## src/rtl/pattern_ring_rotator.sv

```systemverilog
// pattern_ring_rotator: loadable WIDTH-bit pattern register that steps its
// contents through rotate, Johnson or bounce (ping-pong) sequences. A
// programmable prescaler sets the step period to div+1 clock cycles.
// step_o and wrap_o are one-cycle registered pulses that report each step,
// and each step that returns q to the most recently loaded pattern.
module pattern_ring_rotator #(
    parameter int unsigned WIDTH     = 8,
    parameter int unsigned DIV_W     = 8,
    parameter int unsigned RESET_VAL = 1
) (
    input  logic             clk,
    input  logic             rst_n,
    input  logic             load,
    input  logic [WIDTH-1:0] load_data,
    input  logic             run,
    input  logic [1:0]       mode,
    input  logic             dir,
    input  logic [DIV_W-1:0] div,
    output logic [WIDTH-1:0] q,
    output logic             dir_o,
    output logic             step_o,
    output logic             wrap_o
);

    typedef enum logic [1:0] {
        MODE_ROTATE  = 2'b00,
        MODE_JOHNSON = 2'b01,
        MODE_BOUNCE  = 2'b10,
        MODE_HOLD    = 2'b11
    } mode_e;

    // The reset pattern is RESET_VAL zero-extended (or truncated) to WIDTH bits.
    localparam logic [WIDTH-1:0] RST_Q = WIDTH'(RESET_VAL);

    // Architectural state.
    logic [WIDTH-1:0] ref_q;      // last loaded pattern, compared to find a wrap
    logic [DIV_W-1:0] cnt;        // prescaler count

    // Candidate values for a step, and next-state values for every register.
    logic [WIDTH-1:0] step_q;
    logic             step_dir;
    logic [WIDTH-1:0] q_nxt;
    logic [WIDTH-1:0] ref_nxt;
    logic [DIV_W-1:0] cnt_nxt;
    logic             dir_nxt;
    logic             step_nxt;
    logic             wrap_nxt;

    // Pattern and bounce direction that a step would produce in the current mode.
    always_comb begin
        // NOTE: every output of this block gets a default first. A path that
        // leaves one unassigned would infer a latch.
        step_q   = q;
        step_dir = dir_o;
        case (mode_e'(mode))
            MODE_ROTATE: begin
                if (dir) begin
                    step_q = {q[0], q[WIDTH-1:1]};
                end else begin
                    step_q = {q[WIDTH-2:0], q[WIDTH-1]};
                end
            end
            MODE_JOHNSON: begin
                if (dir) begin
                    step_q = {~q[0], q[WIDTH-1:1]};
                end else begin
                    step_q = {q[WIDTH-2:0], ~q[WIDTH-1]};
                end
            end
            MODE_BOUNCE: begin
                // Zero-fill shift. The direction reverses once a set bit
                // reaches the leading edge. An all-zero pattern never reverses.
                if (dir_o) begin
                    step_q = {1'b0, q[WIDTH-1:1]};
                    if (step_q[0]) begin
                        step_dir = 1'b0;
                    end
                end else begin
                    step_q = {q[WIDTH-2:0], 1'b0};
                    if (step_q[WIDTH-1]) begin
                        step_dir = 1'b1;
                    end
                end
            end
            default: begin
                // Hold: the step still happens, but the pattern does not change.
                step_q   = q;
                step_dir = dir_o;
            end
        endcase
    end

    // Per-edge priority: load beats step, and step beats counting or idling.
    always_comb begin
        q_nxt    = q;
        ref_nxt  = ref_q;
        dir_nxt  = dir_o;
        cnt_nxt  = cnt;
        step_nxt = 1'b0;
        wrap_nxt = 1'b0;
        if (load) begin
            // A load also restarts the prescaler, so any step that was due is dropped.
            q_nxt   = load_data;
            ref_nxt = load_data;
            dir_nxt = dir;
            cnt_nxt = '0;
        end else if (!run) begin
            cnt_nxt = '0;
        end else if (cnt >= div) begin
            // Compare with >= rather than ==, so that lowering div below the
            // current count fires on the next edge instead of wrapping the counter.
            q_nxt    = step_q;
            dir_nxt  = step_dir;
            cnt_nxt  = '0;
            step_nxt = 1'b1;
            wrap_nxt = (step_q == ref_q);
        end else begin
            cnt_nxt = cnt + DIV_W'(1);
        end
    end

    // State register: every output is registered, so no input reaches an output combinationally.
    always_ff @(posedge clk or negedge rst_n) begin
        if (!rst_n) begin
            q      <= RST_Q;
            ref_q  <= RST_Q;
            dir_o  <= 1'b0;
            cnt    <= '0;
            step_o <= 1'b0;
            wrap_o <= 1'b0;
        end else begin
            // NOTE: non-blocking assignments. Every register here samples the
            // values from before the edge, whatever order the lines are in.
            q      <= q_nxt;
            ref_q  <= ref_nxt;
            dir_o  <= dir_nxt;
            cnt    <= cnt_nxt;
            step_o <= step_nxt;
            wrap_o <= wrap_nxt;
        end
    end

endmodule

```

## config.mk

```make
export PLATFORM = ihp-sg13g2
export DESIGN_NAME = pattern_ring_rotator
export DESIGN_NICKNAME = d
export VERILOG_FILES = /design/src/rtl/pattern_ring_rotator.sv
export SDC_FILE = /design/constraint.sdc
export NUM_CORES = 1
export LEC_CHECK = 0
export BUFFER_PORTS_ARGS = -buffer_cell sg13g2_buf_2
export CELL_PAD_IN_SITES_DETAIL_PLACEMENT = 1
export CELL_PAD_IN_SITES_GLOBAL_PLACEMENT = 1
export CORE_MARGIN = 24
export CORE_UTILIZATION = 48
export DETAILED_ROUTE_END_ITERATION = 8
export PLACE_DENSITY = 0.95
export SYNTH_ARGS = -nofsm -noshare
export SYNTH_HDL_FRONTEND = slang
export SYNTH_SLANG_ARGS = --single-unit
```

## constraint.sdc

```tcl
create_clock -name clk -period 3.6 [get_ports clk]
set_clock_uncertainty 0.1 [all_clocks]
set_input_delay 0.18 -clock clk [delete_from_list [all_inputs] [get_ports clk]]
set_output_delay 0.18 -clock clk [all_outputs]
set_load 0.02 [all_outputs]
```

=== Word-level counts from Yosys, hierarchy flattened ===
Index checks and enable logic that the tools add are counted.

* Output and inout port bits: 11
* Flip-flop bits (word level): 27
* Input bits: 23

* Mux-type cells: 23
* $lt $le $gt $ge: 1
* Equality and inequality tests: 3
* Bitwise gates (word level): 2
* Add/subtract/negate cells: 1
* Reduce and logical (&&, ||, !) cells: 6

{| class="wikitable"
|+ Operator list
! operator !! number
|-
| $mux W8 || 9
|-
| $pmux W8 S3 || 1
|-
| $mux W1 || 13
|-
| $add A8 B1 Y8 const B || 1
|-
| $eq A8 B8 Y1 || 1
|-
| $ge A8 B8 Y1 || 1
|-
| $reduce_bool A2 Y1 || 3
|-
| $reduce_and A3 Y1 || 1
|-
| $eq A2 B1 Y1 const B || 1
|-
| $eq A2 B2 Y1 const B || 1
|-
| $logic_not A2 Y1 || 1
|-
| $not A1 Y1 || 2
|-
| $reduce_and A2 Y1 || 1
|}

=== Logic depth before layout (Yosys ltp) ===
Gate-level depths: netlist (run 1).

* Depth after elaboration: 7
* Depth in mapped cells: 8
* Depth with buffers taken out: 6

=== Worst setup path before layout (run 1) ===
No wires, ideal clock.

* Kind: register to register
* Start point: register dir_o
* End point: register wrap_o
* Path buffers: 1
* Arrival time: 1.078 ns
* Setup time: 0.139 ns
* Clock period less this slack: 1.317 ns
* Cell stages (with the launch flop): 8
* Slack: 2.283 ns
* Cell sequence: dfrbpq_1 > nor2_1 > a21o_1 > buf_1 > a221oi_1 > and3_1 > nand4_1 > nor4_1

* Cells in the longest elaborated chain, start to end: 6

{| class="wikitable"
|+ RTL lines
! element !! line !! RTL
|-
| start: declaration || 20 || <nowiki>output logic dir_o,</nowiki>
|-
| start signal: assignment || 136 || <nowiki>dir_o <= dir_nxt;</nowiki>
|-
| $mux W8 || 73 || <nowiki>if (dir_o) begin</nowiki>
|-
| $pmux W8 S3 || 55 || <nowiki>case (mode_e'(mode))</nowiki>
|-
| $eq A8 B8 Y1 || 116 || <nowiki>wrap_nxt = (step_q == ref_q);</nowiki>
|-
| $mux W1 || 109 || <nowiki>end else if (cnt >= div) begin</nowiki>
|-
| $mux W1 || 107 || <nowiki>end else if (!run) begin</nowiki>
|-
| $mux W1 || 101 || <nowiki>if (load) begin</nowiki>
|-
| named net wrap_nxt || 47 || <nowiki>logic wrap_nxt;</nowiki>
|-
| end signal: assignment || 139 || <nowiki>wrap_o <= wrap_nxt;</nowiki>
|-
| end: declaration || 22 || <nowiki>output logic wrap_o</nowiki>
|}

The timed path passes the listed nets, and every way through them passes these cells.
A chain may end at the register's enable or synchronous reset.

=== Final worst setup path (run 1) ===
* Start point: register cnt[5]
* End point: register q[2]

* Cells in the longest elaborated chain, start to end: 3

{| class="wikitable"
|+ RTL lines
! element !! line !! RTL
|-
| start: declaration || 37 || <nowiki>logic [DIV_W-1:0] cnt;</nowiki>
|-
| start signal: assignment || 137 || <nowiki>cnt <= cnt_nxt;</nowiki>
|-
| $ge A8 B8 Y1 || 109 ||
|-
| $reduce_bool A2 Y1 (no source line) || n/a ||
|-
| $reduce_and A2 Y1 (no source line) || n/a ||
|-
| end signal: assignment || 134 || <nowiki>q <= q_nxt;</nowiki>
|-
| end: declaration || 19 || <nowiki>output logic [WIDTH-1:0] q,</nowiki>
|}

No other way between the ends.

==> results of run 1 <==
synth_stat cells, drive strengths merged:
| cell | n |
|---|---|
| dfrbpq | 27 |
| and4 | 1 |
| or4 | 1 |
| a21o | 8 |
| xnor2 | 6 |
| nand2b | 18 |
| nor4 | 5 |
| and2 | 3 |
| xor2 | 7 |
| or2 | 2 |
| nor2b | 9 |
| nand3 | 13 |
| a221oi | 9 |
| nand3b | 3 |
| inv | 18 |
| and3 | 3 |
| mux2 | 8 |
| nor2 | 16 |
| a21oi | 15 |
| a22oi | 4 |
| o21ai | 17 |
| or3 | 1 |
| nand4 | 7 |
| nor3 | 10 |
| nand2 | 20 |
| buf | 13 |
per-stage QoR:
| stage | instances | setup WS (ps) | total power [mW] |
|---|---|---|---|
| floorplan | 244 | 2280 | 0.508 |
| global placement | 283 | 2100 | 0.548 |
| detailed placement | 283 | 2020 | 0.551 |
| CTS | 289 | 2070 | 0.666 |
| global route | 289 | 1950 | 0.690 |
| finish | 289 | 2050 | 0.662 |
routing by layer:
layer   wire length (µm)  up-vias  global-route usage
Metal3              3230       68              0.0890
Metal5                 0        -                   0
Metal4               428        0             0.00235
Metal2              4190      871               0.165
Metal1                 -      962                   -
path summary, 6_finish.rpt:
check,start,end,slack (ps),cells after the start
setup / recovery,cnt[5]$_DFF_PN0_,q[2]$_DFFE_PN0P_,2050,6
hold / removal,load_data[6],ref_q[6]$_DFFE_PN0P_,70,3
setup reg to reg,cnt[5]$_DFF_PN0_,q[2]$_DFFE_PN0P_,2050,6
hold reg to reg,ref_q[4]$_DFFE_PN0P_,ref_q[4]$_DFFE_PN0P_,230,2
max in group asynchronous,rst_n,ref_q[4]$_DFFE_PN0P_,2680,4
min in group asynchronous,rst_n,q[0]$_DFFE_PN1P_,90,1
cells by family (layout without fill, tap and decap cells):
family                 count (synthesis)  in the layout  synth area share
AO/OA/AOI/OAI                         53             53             0.164
buffers and inverters                 31             76            0.0584
flip-flops                            27             27             0.384
AND/OR/NAND/NOR                      112            112             0.297
XOR/XNOR                              13             13            0.0547
multiplexers                           8              8            0.0421
flip-flops by register name, summed over array words and instances (netlist names):
| name | cells |
|---|---|
| cnt | 8 |
| step_o | 1 |
| ref_q | 8 |
| wrap_o | 1 |
| q | 8 |
| dir_o | 1 |
power by group:
part | internal [mW] | total (mW) | switching (mW)
Clock | 0.0523 | 0.116 | 0.0632
Combinational | 0.0505 | 0.109 | 0.0586
Sequential | 0.420 | 0.437 | 0.0171
Total | 0.523 | 0.662 | 0.139
worst max-delay path, delay by kind of cell (launching register included):
| family | cells | cell delay (ps) |
|---|---|---|
| compound gates | 2 | 310 |
| flops | 1 | 240 |
| simple gates | 4 | 800 |
final cells by class:
class                      instances  area share
clock buffer                       5      0.0188
clock inverter                     1     0.00141
inverter                          18      0.0258
multi-input combinational        186       0.498
sequential                        27       0.343
timing repair buffer              52       0.113
==> metrics.md, run 1 <==
| Metric | Value |
|---|---|
| Antenna Nets Post-Route | `0` |
| Worst-path fanout max | `8` |
| Area of the multi-input gates | `1920 µm²` |
| Routed wire length | `7850 µm` |
| Worst-Margin Slew | `311 ps` |
| Slew Viols, Final | `0` |
| Most common cell after layout, fill and taps aside | `buf_2` |
| Number of setup violations in the final report | `0` |
| Starting DRC count in detailed routing | `134` |
| CP Data Arrival Time | `1530 ps` |
| Core area | `6710 µm²` |
| Vert. Die Dim | `133 µm` |
| Fraction of layout cells with a size suffix above 1 | `0.142` |
| Max VDD drop | `1.53 mV` |
| Clock Tree Buf Depth | `2` |
| Crit end category | `flip-flop` |
| First-pass iteration count of the detailed router | `4` |
| Commonest non-fill, non-tap cells in the layout | `buf_2, dfrbpq_1, nand2_1` |
| Fin crit share | `0.430` |
| Total track usage | `0.0617` |
| CTS resizes | `0` |
| # H-tree levels | `2` |
| Worst-path clk slew | `50 ps` |
| Max-fanout violation count | `0` |
| Syn Std Cell Area | `3450 µm²` |
| CP max stage delay | `340 ps` |
| Final core utilization | `0.576` |
| Total of warnings raised by yosys | `1` |
| Cts bufs inserted | `5` |
| Placed cell area | `3780 µm²` |
| Syn Area/Cell | `14.1 µm²` |
| Critical path required time | `3590 ps` |
| DRC | `0` |
| Hold Buf Count CTS | `0` |
| Status | `finished clean` |
| Hold Fails Final Rpt | `0` |
| FP Rows | `21` |
| CTS tree | `done` |
| LEAKAGE | `161 nW` |
| Fill count | `497` |
| Setup crit start kind | `flip-flop` |
| Normalized max-slew margin | `0.876` |
| Post-DP HPWL | `6200 µm` |
| Pwr dens | `171 nW/µm²` |
| Setup TNS | `0 ps` |
| CTS sink cnt | `27` |
| Clock period minus worst slack | `1550 ps` |
| Root Buffer | `buf_4` |
| First-pass GRT wire length | `12400 µm` |
| WHS | `70.2 ps` |
| Grt ovf | `0` |
| Initial Util | `0.514` |
| Net Count, Synth | `267` |
| Diode count | `0` |
| Slowest cell on crit path | `nand3_1` |
| Post-synthesis sequential area ratio | `0.384` |
| Cells along the critical path | `nor2b_2, a21oi_1, a221oi_1, nand3_1, and4_1, or3_1` |
| Worst skew pair latency | `200 ps` |
| Flops & latches, synth | `27` |
| Initial antenna violation count | `0` |
| Vias in the first global route | `1923` |
| Register area | `1320 µm²` |
| Post-synth cell types | `30` |
| Port Buffer Count | `33` |
| Area growth from synthesis to layout | `12.0%` |
| Layout Nets | `313` |
| Tap cells | `0` |
| Critical path class | `flip-flop to flip-flop` |
| Drt via density | `6.58` |
| Post-CTS Setup Bufs | `0` |
| Num ports | `34` |
| Worst min path class | `input port to flip-flop` |
| Post-synthesis instance total | `244` |
| Finished Cell Area | `3860 µm²` |
| Yosys top cell area share | `0.384` |
| Largest net degree at the start of global routing | `9` |
| Top cells by area, synth | `dfrbpq_1, nand2b_1, o21ai_1` |
| Post-synth top area cell | `dfrbpq_1` |
| Vias | `1901` |
| Die X | `133 µm` |
| Max cap viols | `0` |
| Max Freq | `0.646 GHz` |
| WL per Instance | `27.1 µm` |
| RD Place Congestion | `0.499` |
| RSZ-0062 raised after global routing | `false` |
| Die area | `17600 µm²` |
Power figures use the tool's default switching activity.
==> run 2: changes to the inputs <==
--- a/config.mk
+++ b/config.mk
@@ -5,13 +5,14 @@
 export SDC_FILE = /design/constraint.sdc
 export NUM_CORES = 1
 export LEC_CHECK = 0
+export ABC_AREA = 1
 export BUFFER_PORTS_ARGS = -buffer_cell sg13g2_buf_2
 export CELL_PAD_IN_SITES_DETAIL_PLACEMENT = 1
 export CELL_PAD_IN_SITES_GLOBAL_PLACEMENT = 1
 export CORE_MARGIN = 24
-export CORE_UTILIZATION = 48
+export CORE_UTILIZATION = 38
 export DETAILED_ROUTE_END_ITERATION = 8
-export PLACE_DENSITY = 0.95
+export PLACE_DENSITY = 0.85
 export SYNTH_ARGS = -nofsm -noshare
 export SYNTH_HDL_FRONTEND = slang
 export SYNTH_SLANG_ARGS = --single-unit
==> constraint.sdc (replaced) <==
create_clock -name clk -period 1.4 [get_ports clk]
set_clock_uncertainty 0.1 [all_clocks]
set_input_delay 0.07 -clock clk [delete_from_list [all_inputs] [get_ports clk]]
set_output_delay 0.07 -clock clk [all_outputs]
set_load 0.02 [all_outputs]
==> run 2 against run 1 <==
Against the previous run: global-route usage is 1.3 points lower; sequential share of layout area is 2.5 points higher; count of clock-buffer cells in the layout stayed put; critical path type unchanged; critical endpoint is now dir_o$_DFFE_PN0P_; largest cell class unchanged; largest power group unchanged.
==> metrics.md, run 2 <==
| Metric | Value |
|---|---|
| Root Buffer | `buf_4` |
| Post-DP HPWL | `5190 µm` |
| Clock period minus worst slack | `1270 ps` |
| Highest Signal Layer | `Metal4` |
| Biggest regs | `cnt (8), q (8), ref_q (8)` |
| CP most frequent cell | `nand2_2` |
| R2R depth | `13` |
| Flops & latches, synth | `27` |
| Total of warnings raised by yosys | `1` |
| Port Buffer Count | `33` |
| Most common cell after layout, fill and taps aside | `nand2_1` |
| Die area | `18600 µm²` |
| Antenna Nets Post-Route | `0` |
| Cells along the critical path | `nor2_1, nor2_1, nand3_1, nand2_2, nand2_2, nand2_2, nand2_2, nand2_2, nand3_1, nand2_2, buf_1, nand3_1, nand2_1` |
| Max Freq | `0.789 GHz` |
| Top cells by area, synth | `dfrbpq_1, nand2_1, o21ai_1` |
| Top post-synthesis cells by count | `nand2_1, inv_1, o21ai_1, dfrbpq_1, nor2_1` |
| Post-synth cell types | `22` |
| CTS tree | `done` |
| # H-tree levels | `2` |
| Grt ovf | `0` |
| Vert. Die Dim | `136 µm` |
| Diode count | `0` |
| Slowest cell on crit path | `dfrbpq_1` |
| First-pass iteration count of the detailed router | `4` |
| Critical path class | `flip-flop to flip-flop` |
| Critical path required time | `1380 ps` |
| Worst r2r dst | `dir_o$_DFFE_PN0P_` |
| Metal2 WL | `3660 µm` |
| LEAKAGE | `221 nW` |
| WHS | `14.4 ps` |
| Crit. Startpoint | `cnt[1]$_DFF_PN0_` |
| Layout Nets | `312` |
| Status | `finished clean` |
| Metal3 WL | `2600 µm` |
| Syn Area/Cell | `13.2 µm²` |
| Max-fanout violation count | `0` |
| Initial Util | `0.404` |
| Worst-path clk slew | `50 ps` |
| Starting DRC count in detailed routing | `72` |
| Fin crit share | `0.905` |
| Slack of the worst reg-to-reg path | `130 ps` |
| Final non-filler cell total | `288` |
| Area growth from synthesis to layout | `21.7%` |
| Routed wire length | `6340 µm` |
| Net Count, Synth | `248` |
| Most common cell in the netlist | `nand2_1` |
| Post-layout power | `1.74 mW` |
| Normalized max-slew margin | `0.902` |
| DRC | `0` |
| Setup crit start kind | `flip-flop` |
| Pwr dens | `482 nW/µm²` |
| CP Data Arrival Time | `1240 ps` |
| Vias | `1538` |
| Fraction of layout cells with a size suffix above 1 | `0.222` |
| Worst skew pair latency | `200 ps` |
| Slew Viols, Final | `0` |
| Placed cell area | `3310 µm²` |
| FP Rows | `22` |
| Internal | `1.36 mW` |
| Finished Cell Area | `3610 µm²` |
| Commonest non-fill, non-tap cells in the layout | `nand2_1, inv_1, buf_2` |
| Placed Cells | `266` |
| Metal4 WL | `82 µm` |
| CTS sink cnt | `27` |
| Worst-Margin Slew | `245 ps` |
| CP max stage delay | `210 ps` |
| Post-synth top area cell | `dfrbpq_1` |
| Tap cells | `0` |
| Hold Fails Final Rpt | `0` |
| First-pass GRT wire length | `10100 µm` |
| Largest net degree at the start of global routing | `9` |
| Num ports | `34` |
| Comb power frac | `0.176` |
| Crit end category | `flip-flop` |
| Worst min path class | `input port to asynchronous set/reset pin` |
| Clock Tree Buf Depth | `2` |
| RD Place Congestion | `0.470` |
| Most used flip-flop cell after synthesis | `dfrbpq_1` |
| WL per Instance | `22.0 µm` |
| Syn Std Cell Area | `2970 µm²` |
| Worst-path fanout max | `6` |
| Post-synthesis sequential area ratio | `0.446` |
| Initial antenna violation count | `0` |
| Die X | `136 µm` |
| P_sw | `0.376 mW` |
| Post-synthesis instance total | `225` |
| Vias in the first global route | `1630` |
| Area of the multi-input gates | `1360 µm²` |
| Core area | `7340 µm²` |
| Reg2reg start | `cnt[1]$_DFF_PN0_` |
| Total track usage | `0.0490` |
| Yosys top cell area share | `0.446` |
| Fill count | `558` |
| Cts bufs inserted | `5` |
| Sw frac | `0.216` |
| Drt via density | `5.34` |
| Max cap viols | `0` |
| Reg power frac | `0.653` |
| Final WS setup | `133 ps` |
| Number of setup violations in the final report | `0` |
| Setup WS pre-CTS | `70.4 ps` |
| Register area | `1330 µm²` |
| Max VDD drop | `3.26 mV` |
| Clock share of power | `0.170` |
-- run 2: worst max-delay path by stage --
stage | to | slack, ps | cells after the start
after global placement | wrap_o$_DFF_PN0_ | 120 | 11
after floorplan | q[6]$_DFFE_PN0P_ | 240 | 12
after detailed placement | q[4]$_DFFE_PN0P_ | 70 | 12
final | dir_o$_DFFE_PN0P_ | 130 | 13
after global routing | dir_o$_DFFE_PN0P_ | -20 | 13
after CTS | q[4]$_DFFE_PN0P_ | 50 | 12
-- run 2: final cells by class --
class                   instances  share of cell area
multi-input cells             154               0.378
flip-flops and latches         27               0.368
repair buffers                 62               0.168
inverters                      39              0.0639
clock buffers                   5              0.0201
clock inverters                 1             0.00151
-- run 2: power groups by stage --
stage | Combinational, mW | Clock (mW) | Sequential, mW
detailed placement | 0.285 | 0 | 1.15
floorplan | 0.157 | 0 | 1.16
CTS | 0.301 | 0.309 | 1.14
global placement | 0.277 | 0 | 1.15
finish | 0.307 | 0.297 | 1.14
global route | 0.345 | 0.344 | 1.14
-- run 2: kinds of logic (layout without fill, tap and decap cells) --
kind of cell	after synthesis	after routing	synth area share
AND/OR/NAND/NOR	104	104	0.288
AO/OA/AOI/OAI	44	44	0.141
buffers and inverters	44	107	0.0954
flip-flops	27	27	0.446
XOR/XNOR	6	6	0.0294
-- run 2: critical path, delay by kind of cell, from the launching register on --
family | cells | cell delay, ps
flops | 1 | 210
buf+inv | 1 | 100
simple gates | 12 | 760
-- run 2: per-layer routing --
| layer | GRT usage | vias to the layer above |
|---|---|---|
| Metal3 | 0.0741 | 23 |
| Metal1 | - | 858 |
| Metal4 | 0 | 0 |
| Metal2 | 0.128 | 657 |
| Metal5 | 0 | - |
-- run 2: metrics by stage --
step / utilization / setup TNS (ps)
6_report: 0.491 / 0
3_5_place_dp: 0.451 / 0
3_3_place_gp: 0.451 / 0
4_1_cts: 0.482 / 0
2_1_floorplan: - / 0
5_1_grt: 0.491 / -40.4
-- run 2: timing repair --
item / CTS / global route
setup buffers: 0 / 7
hold buffers: 9 / 0
resized for setup: 0 / 6
hold endpoints to repair: 9 / 0
endpoints found under the setup margin: 0 / 9
==> run 3: changes to the inputs <==
==> constraint.sdc (replaced) <==
create_clock -name clk -period 1.4 [get_ports clk]
set_clock_uncertainty 0.1 [all_clocks]
set_input_delay 0.14 -clock clk [delete_from_list [all_inputs] [get_ports clk]]
set_output_delay 0.14 -clock clk [all_outputs]
set_load 0.02 [all_outputs]
==> run 3 against run 2 <==
Against the previous run: sequential cell count is the same; first-iteration DRC count shrank 11%; design area shrank 3.9%; critical path depth is the same; wire length grew 2.3%.
==> metrics.md, run 3 (same netlist as run 2, synthesis figures left out) <==
| Metric | Value |
|---|---|
| Area of the multi-input gates | `1360 µm²` |
| Drt via density | `5.58` |
| Max VDD drop | `3.86 mV` |
| Finished Cell Area | `3470 µm²` |
| Max-fanout violation count | `0` |
| Routed wire length | `6490 µm` |
| Pwr dens | `498 nW/µm²` |
| Tap cells | `0` |
| Total track usage | `0.0505` |
| FP Rows | `22` |
| Fraction of layout cells with a size suffix above 1 | `0.229` |
| Layout Nets | `303` |
| CTS sink cnt | `27` |
| Number of setup violations in the final report | `0` |
| CTS tree | `done` |
| Post-layout power | `1.73 mW` |
| CP max stage delay | `210 ps` |
| CP most frequent cell | `nand2_2` |
| Die area | `18600 µm²` |
| First-pass iteration count of the detailed router | `4` |
| Grt ovf | `0` |
| Post-DP HPWL | `5240 µm` |
| Status | `finished clean` |
| Clock Tree Buf Depth | `2` |
| RD Place Congestion | `0.467` |
| Cts bufs inserted | `5` |
| Core area | `7340 µm²` |
| Fin crit share | `0.929` |
| Reg power frac | `0.658` |
| Comb power frac | `0.169` |
| Vias in the first global route | `1607` |
| LEAKAGE | `220 nW` |
| Final core utilization | `0.472` |
| Vias | `1558` |
| Largest net degree at the start of global routing | `9` |
| Vert. Die Dim | `136 µm` |
| Placed cell area | `3310 µm²` |
| Delay-heaviest family, CP | `simple AND/OR/NAND/NOR gates` |
| Setup crit start kind | `flip-flop` |
| Buf+Inv Stages, Crit Path | `2` |
| First-pass GRT wire length | `10400 µm` |
| Max Freq | `0.769 GHz` |
| Antenna Nets Post-Route | `0` |
| Die X | `136 µm` |
| DRC | `0` |
| Cells along the critical path | `inv_2, o21ai_1, nor2_2, nand2_2, nand2_2, nand2_2, nand2_2, nand2_2, nand3_1, nand2_2, buf_4, nand2_1, o21ai_1` |
| Clock share of power | `0.173` |
| Critical path class | `flip-flop to flip-flop` |
| Num ports | `34` |
| CP Data Arrival Time | `1270 ps` |
| Worst-path clk slew | `50 ps` |
| Max cap viols | `0` |
| Normalized max-slew margin | `0.889` |
| Initial antenna violation count | `0` |
| Slowest cell on crit path | `dfrbpq_1` |
| Worst-Margin Slew | `278 ps` |
| Starting DRC count in detailed routing | `64` |
| Slack of the worst reg-to-reg path | `100 ps` |
| Area growth from synthesis to layout | `16.9%` |
| Initial Util | `0.404` |
| Worst skew pair latency | `200 ps` |
| Worst-path fanout max | `8` |
| Diode count | `0` |
| # H-tree levels | `2` |
| Critical path required time | `1370 ps` |
| Biggest regs | `cnt (8), q (8), ref_q (8)` |
| P_sw | `0.377 mW` |
| Fill count | `586` |
| Internal | `1.35 mW` |
| Port Buffer Count | `33` |
| Register area | `1330 µm²` |
| Hold Fails Final Rpt | `0` |
| Commonest non-fill, non-tap cells in the layout | `nand2_1, inv_1, buf_2` |
| Sw frac | `0.218` |
| Slew Viols, Final | `0` |
| RSZ-0062 raised after global routing | `true` |
| Clock period minus worst slack | `1300 ps` |
| Setup TNS | `0 ps` |
| Root Buffer | `buf_4` |
| Worst min path class | `input port to flip-flop` |
| Most common cell after layout, fill and taps aside | `nand2_1` |
| WL per Instance | `23.3 µm` |
| Crit end category | `flip-flop` |
-- run 3: cell types whose count changed in the layout (fill, tap and decap cells not counted), sizes merged --
cell,previous run,this run
buf,58,57
dlygate4sd3,9,1
-- run 3: final cells by class --
class | count | area share
Inverter | 39 | 0.0659
Timing Repair Buffer | 53 | 0.135
Clock inverter | 1 | 0.00157
Sequential cell | 27 | 0.383
Clock buffer | 5 | 0.0209
Multi-Input combinational cell | 154 | 0.394
-- run 3: worst paths after layout --
| check | from | endpoint | cells after the start |
|---|---|---|---|
| max in group asynchronous | rst_n | cnt[0]$_DFF_PN0_ | 2 |
| max reg2reg | cnt[4]$_DFF_PN0_ | q[4]$_DFFE_PN0P_ | 13 |
| min reg2reg | ref_q[6]$_DFFE_PN0P_ | ref_q[6]$_DFFE_PN0P_ | 2 |
| min in group asynchronous | rst_n | ref_q[4]$_DFFE_PN0P_ | 1 |
| min | load_data[6] | ref_q[6]$_DFFE_PN0P_ | 3 |
| max | cnt[4]$_DFF_PN0_ | q[4]$_DFFE_PN0P_ | 13 |
-- run 3: through the flow --
step / std cells / worst slack [ps] / hold slack (ps)
floorplan: 225 / 241 / 122
global placement: 266 / 93.0 / 178
detailed placement: 266 / 17.2 / 195
CTS: 273 / 12.2 / 6.84
global route: 279 / -25.5 / 1.90
finish: 279 / 99.5 / 13.5
-- run 3: power groups by stage --
stage          logic (mW)  clock network [mW]  registers (mW)
2_1_floorplan       0.157                   0            1.16
4_1_cts             0.288               0.308            1.14
6_report            0.292               0.298            1.14
3_3_place_gp        0.276                   0            1.15
3_5_place_dp        0.284                   0            1.15
5_1_grt             0.330               0.339            1.14
-- run 3: worst register-to-register path, stage delays in order (launching register included) --
cell      delay (ps)
dfrbpq_1         210
inv_2             50
o21ai_1          120
nor2_2            60
nand2_2           40
nand2_2           50
nand2_2           30
nand2_2           40
nand2_2           40
nand3_1          110
nand2_2           90
buf_4            130
nand2_1           60
o21ai_1           40
-- run 3: per-layer routing --
layer	vias to the layer above	wire, µm	part of all wire	track usage
Metal5	-	0	0	0
Metal4	0	255	0.039	0
Metal3	30	2600	0.40	0.0712
Metal2	685	3640	0.56	0.139
Metal1	843	-	-	-
-- run 3: timing repair --
action / CTS / global route
setup buffers: 0 / 6
pin swaps: 0 / 2
setup endpoints to repair: 2 / 9
hold buffers: 1 / 0
hold endpoints to repair: 1 / 0
gates resized for setup: 1 / 6
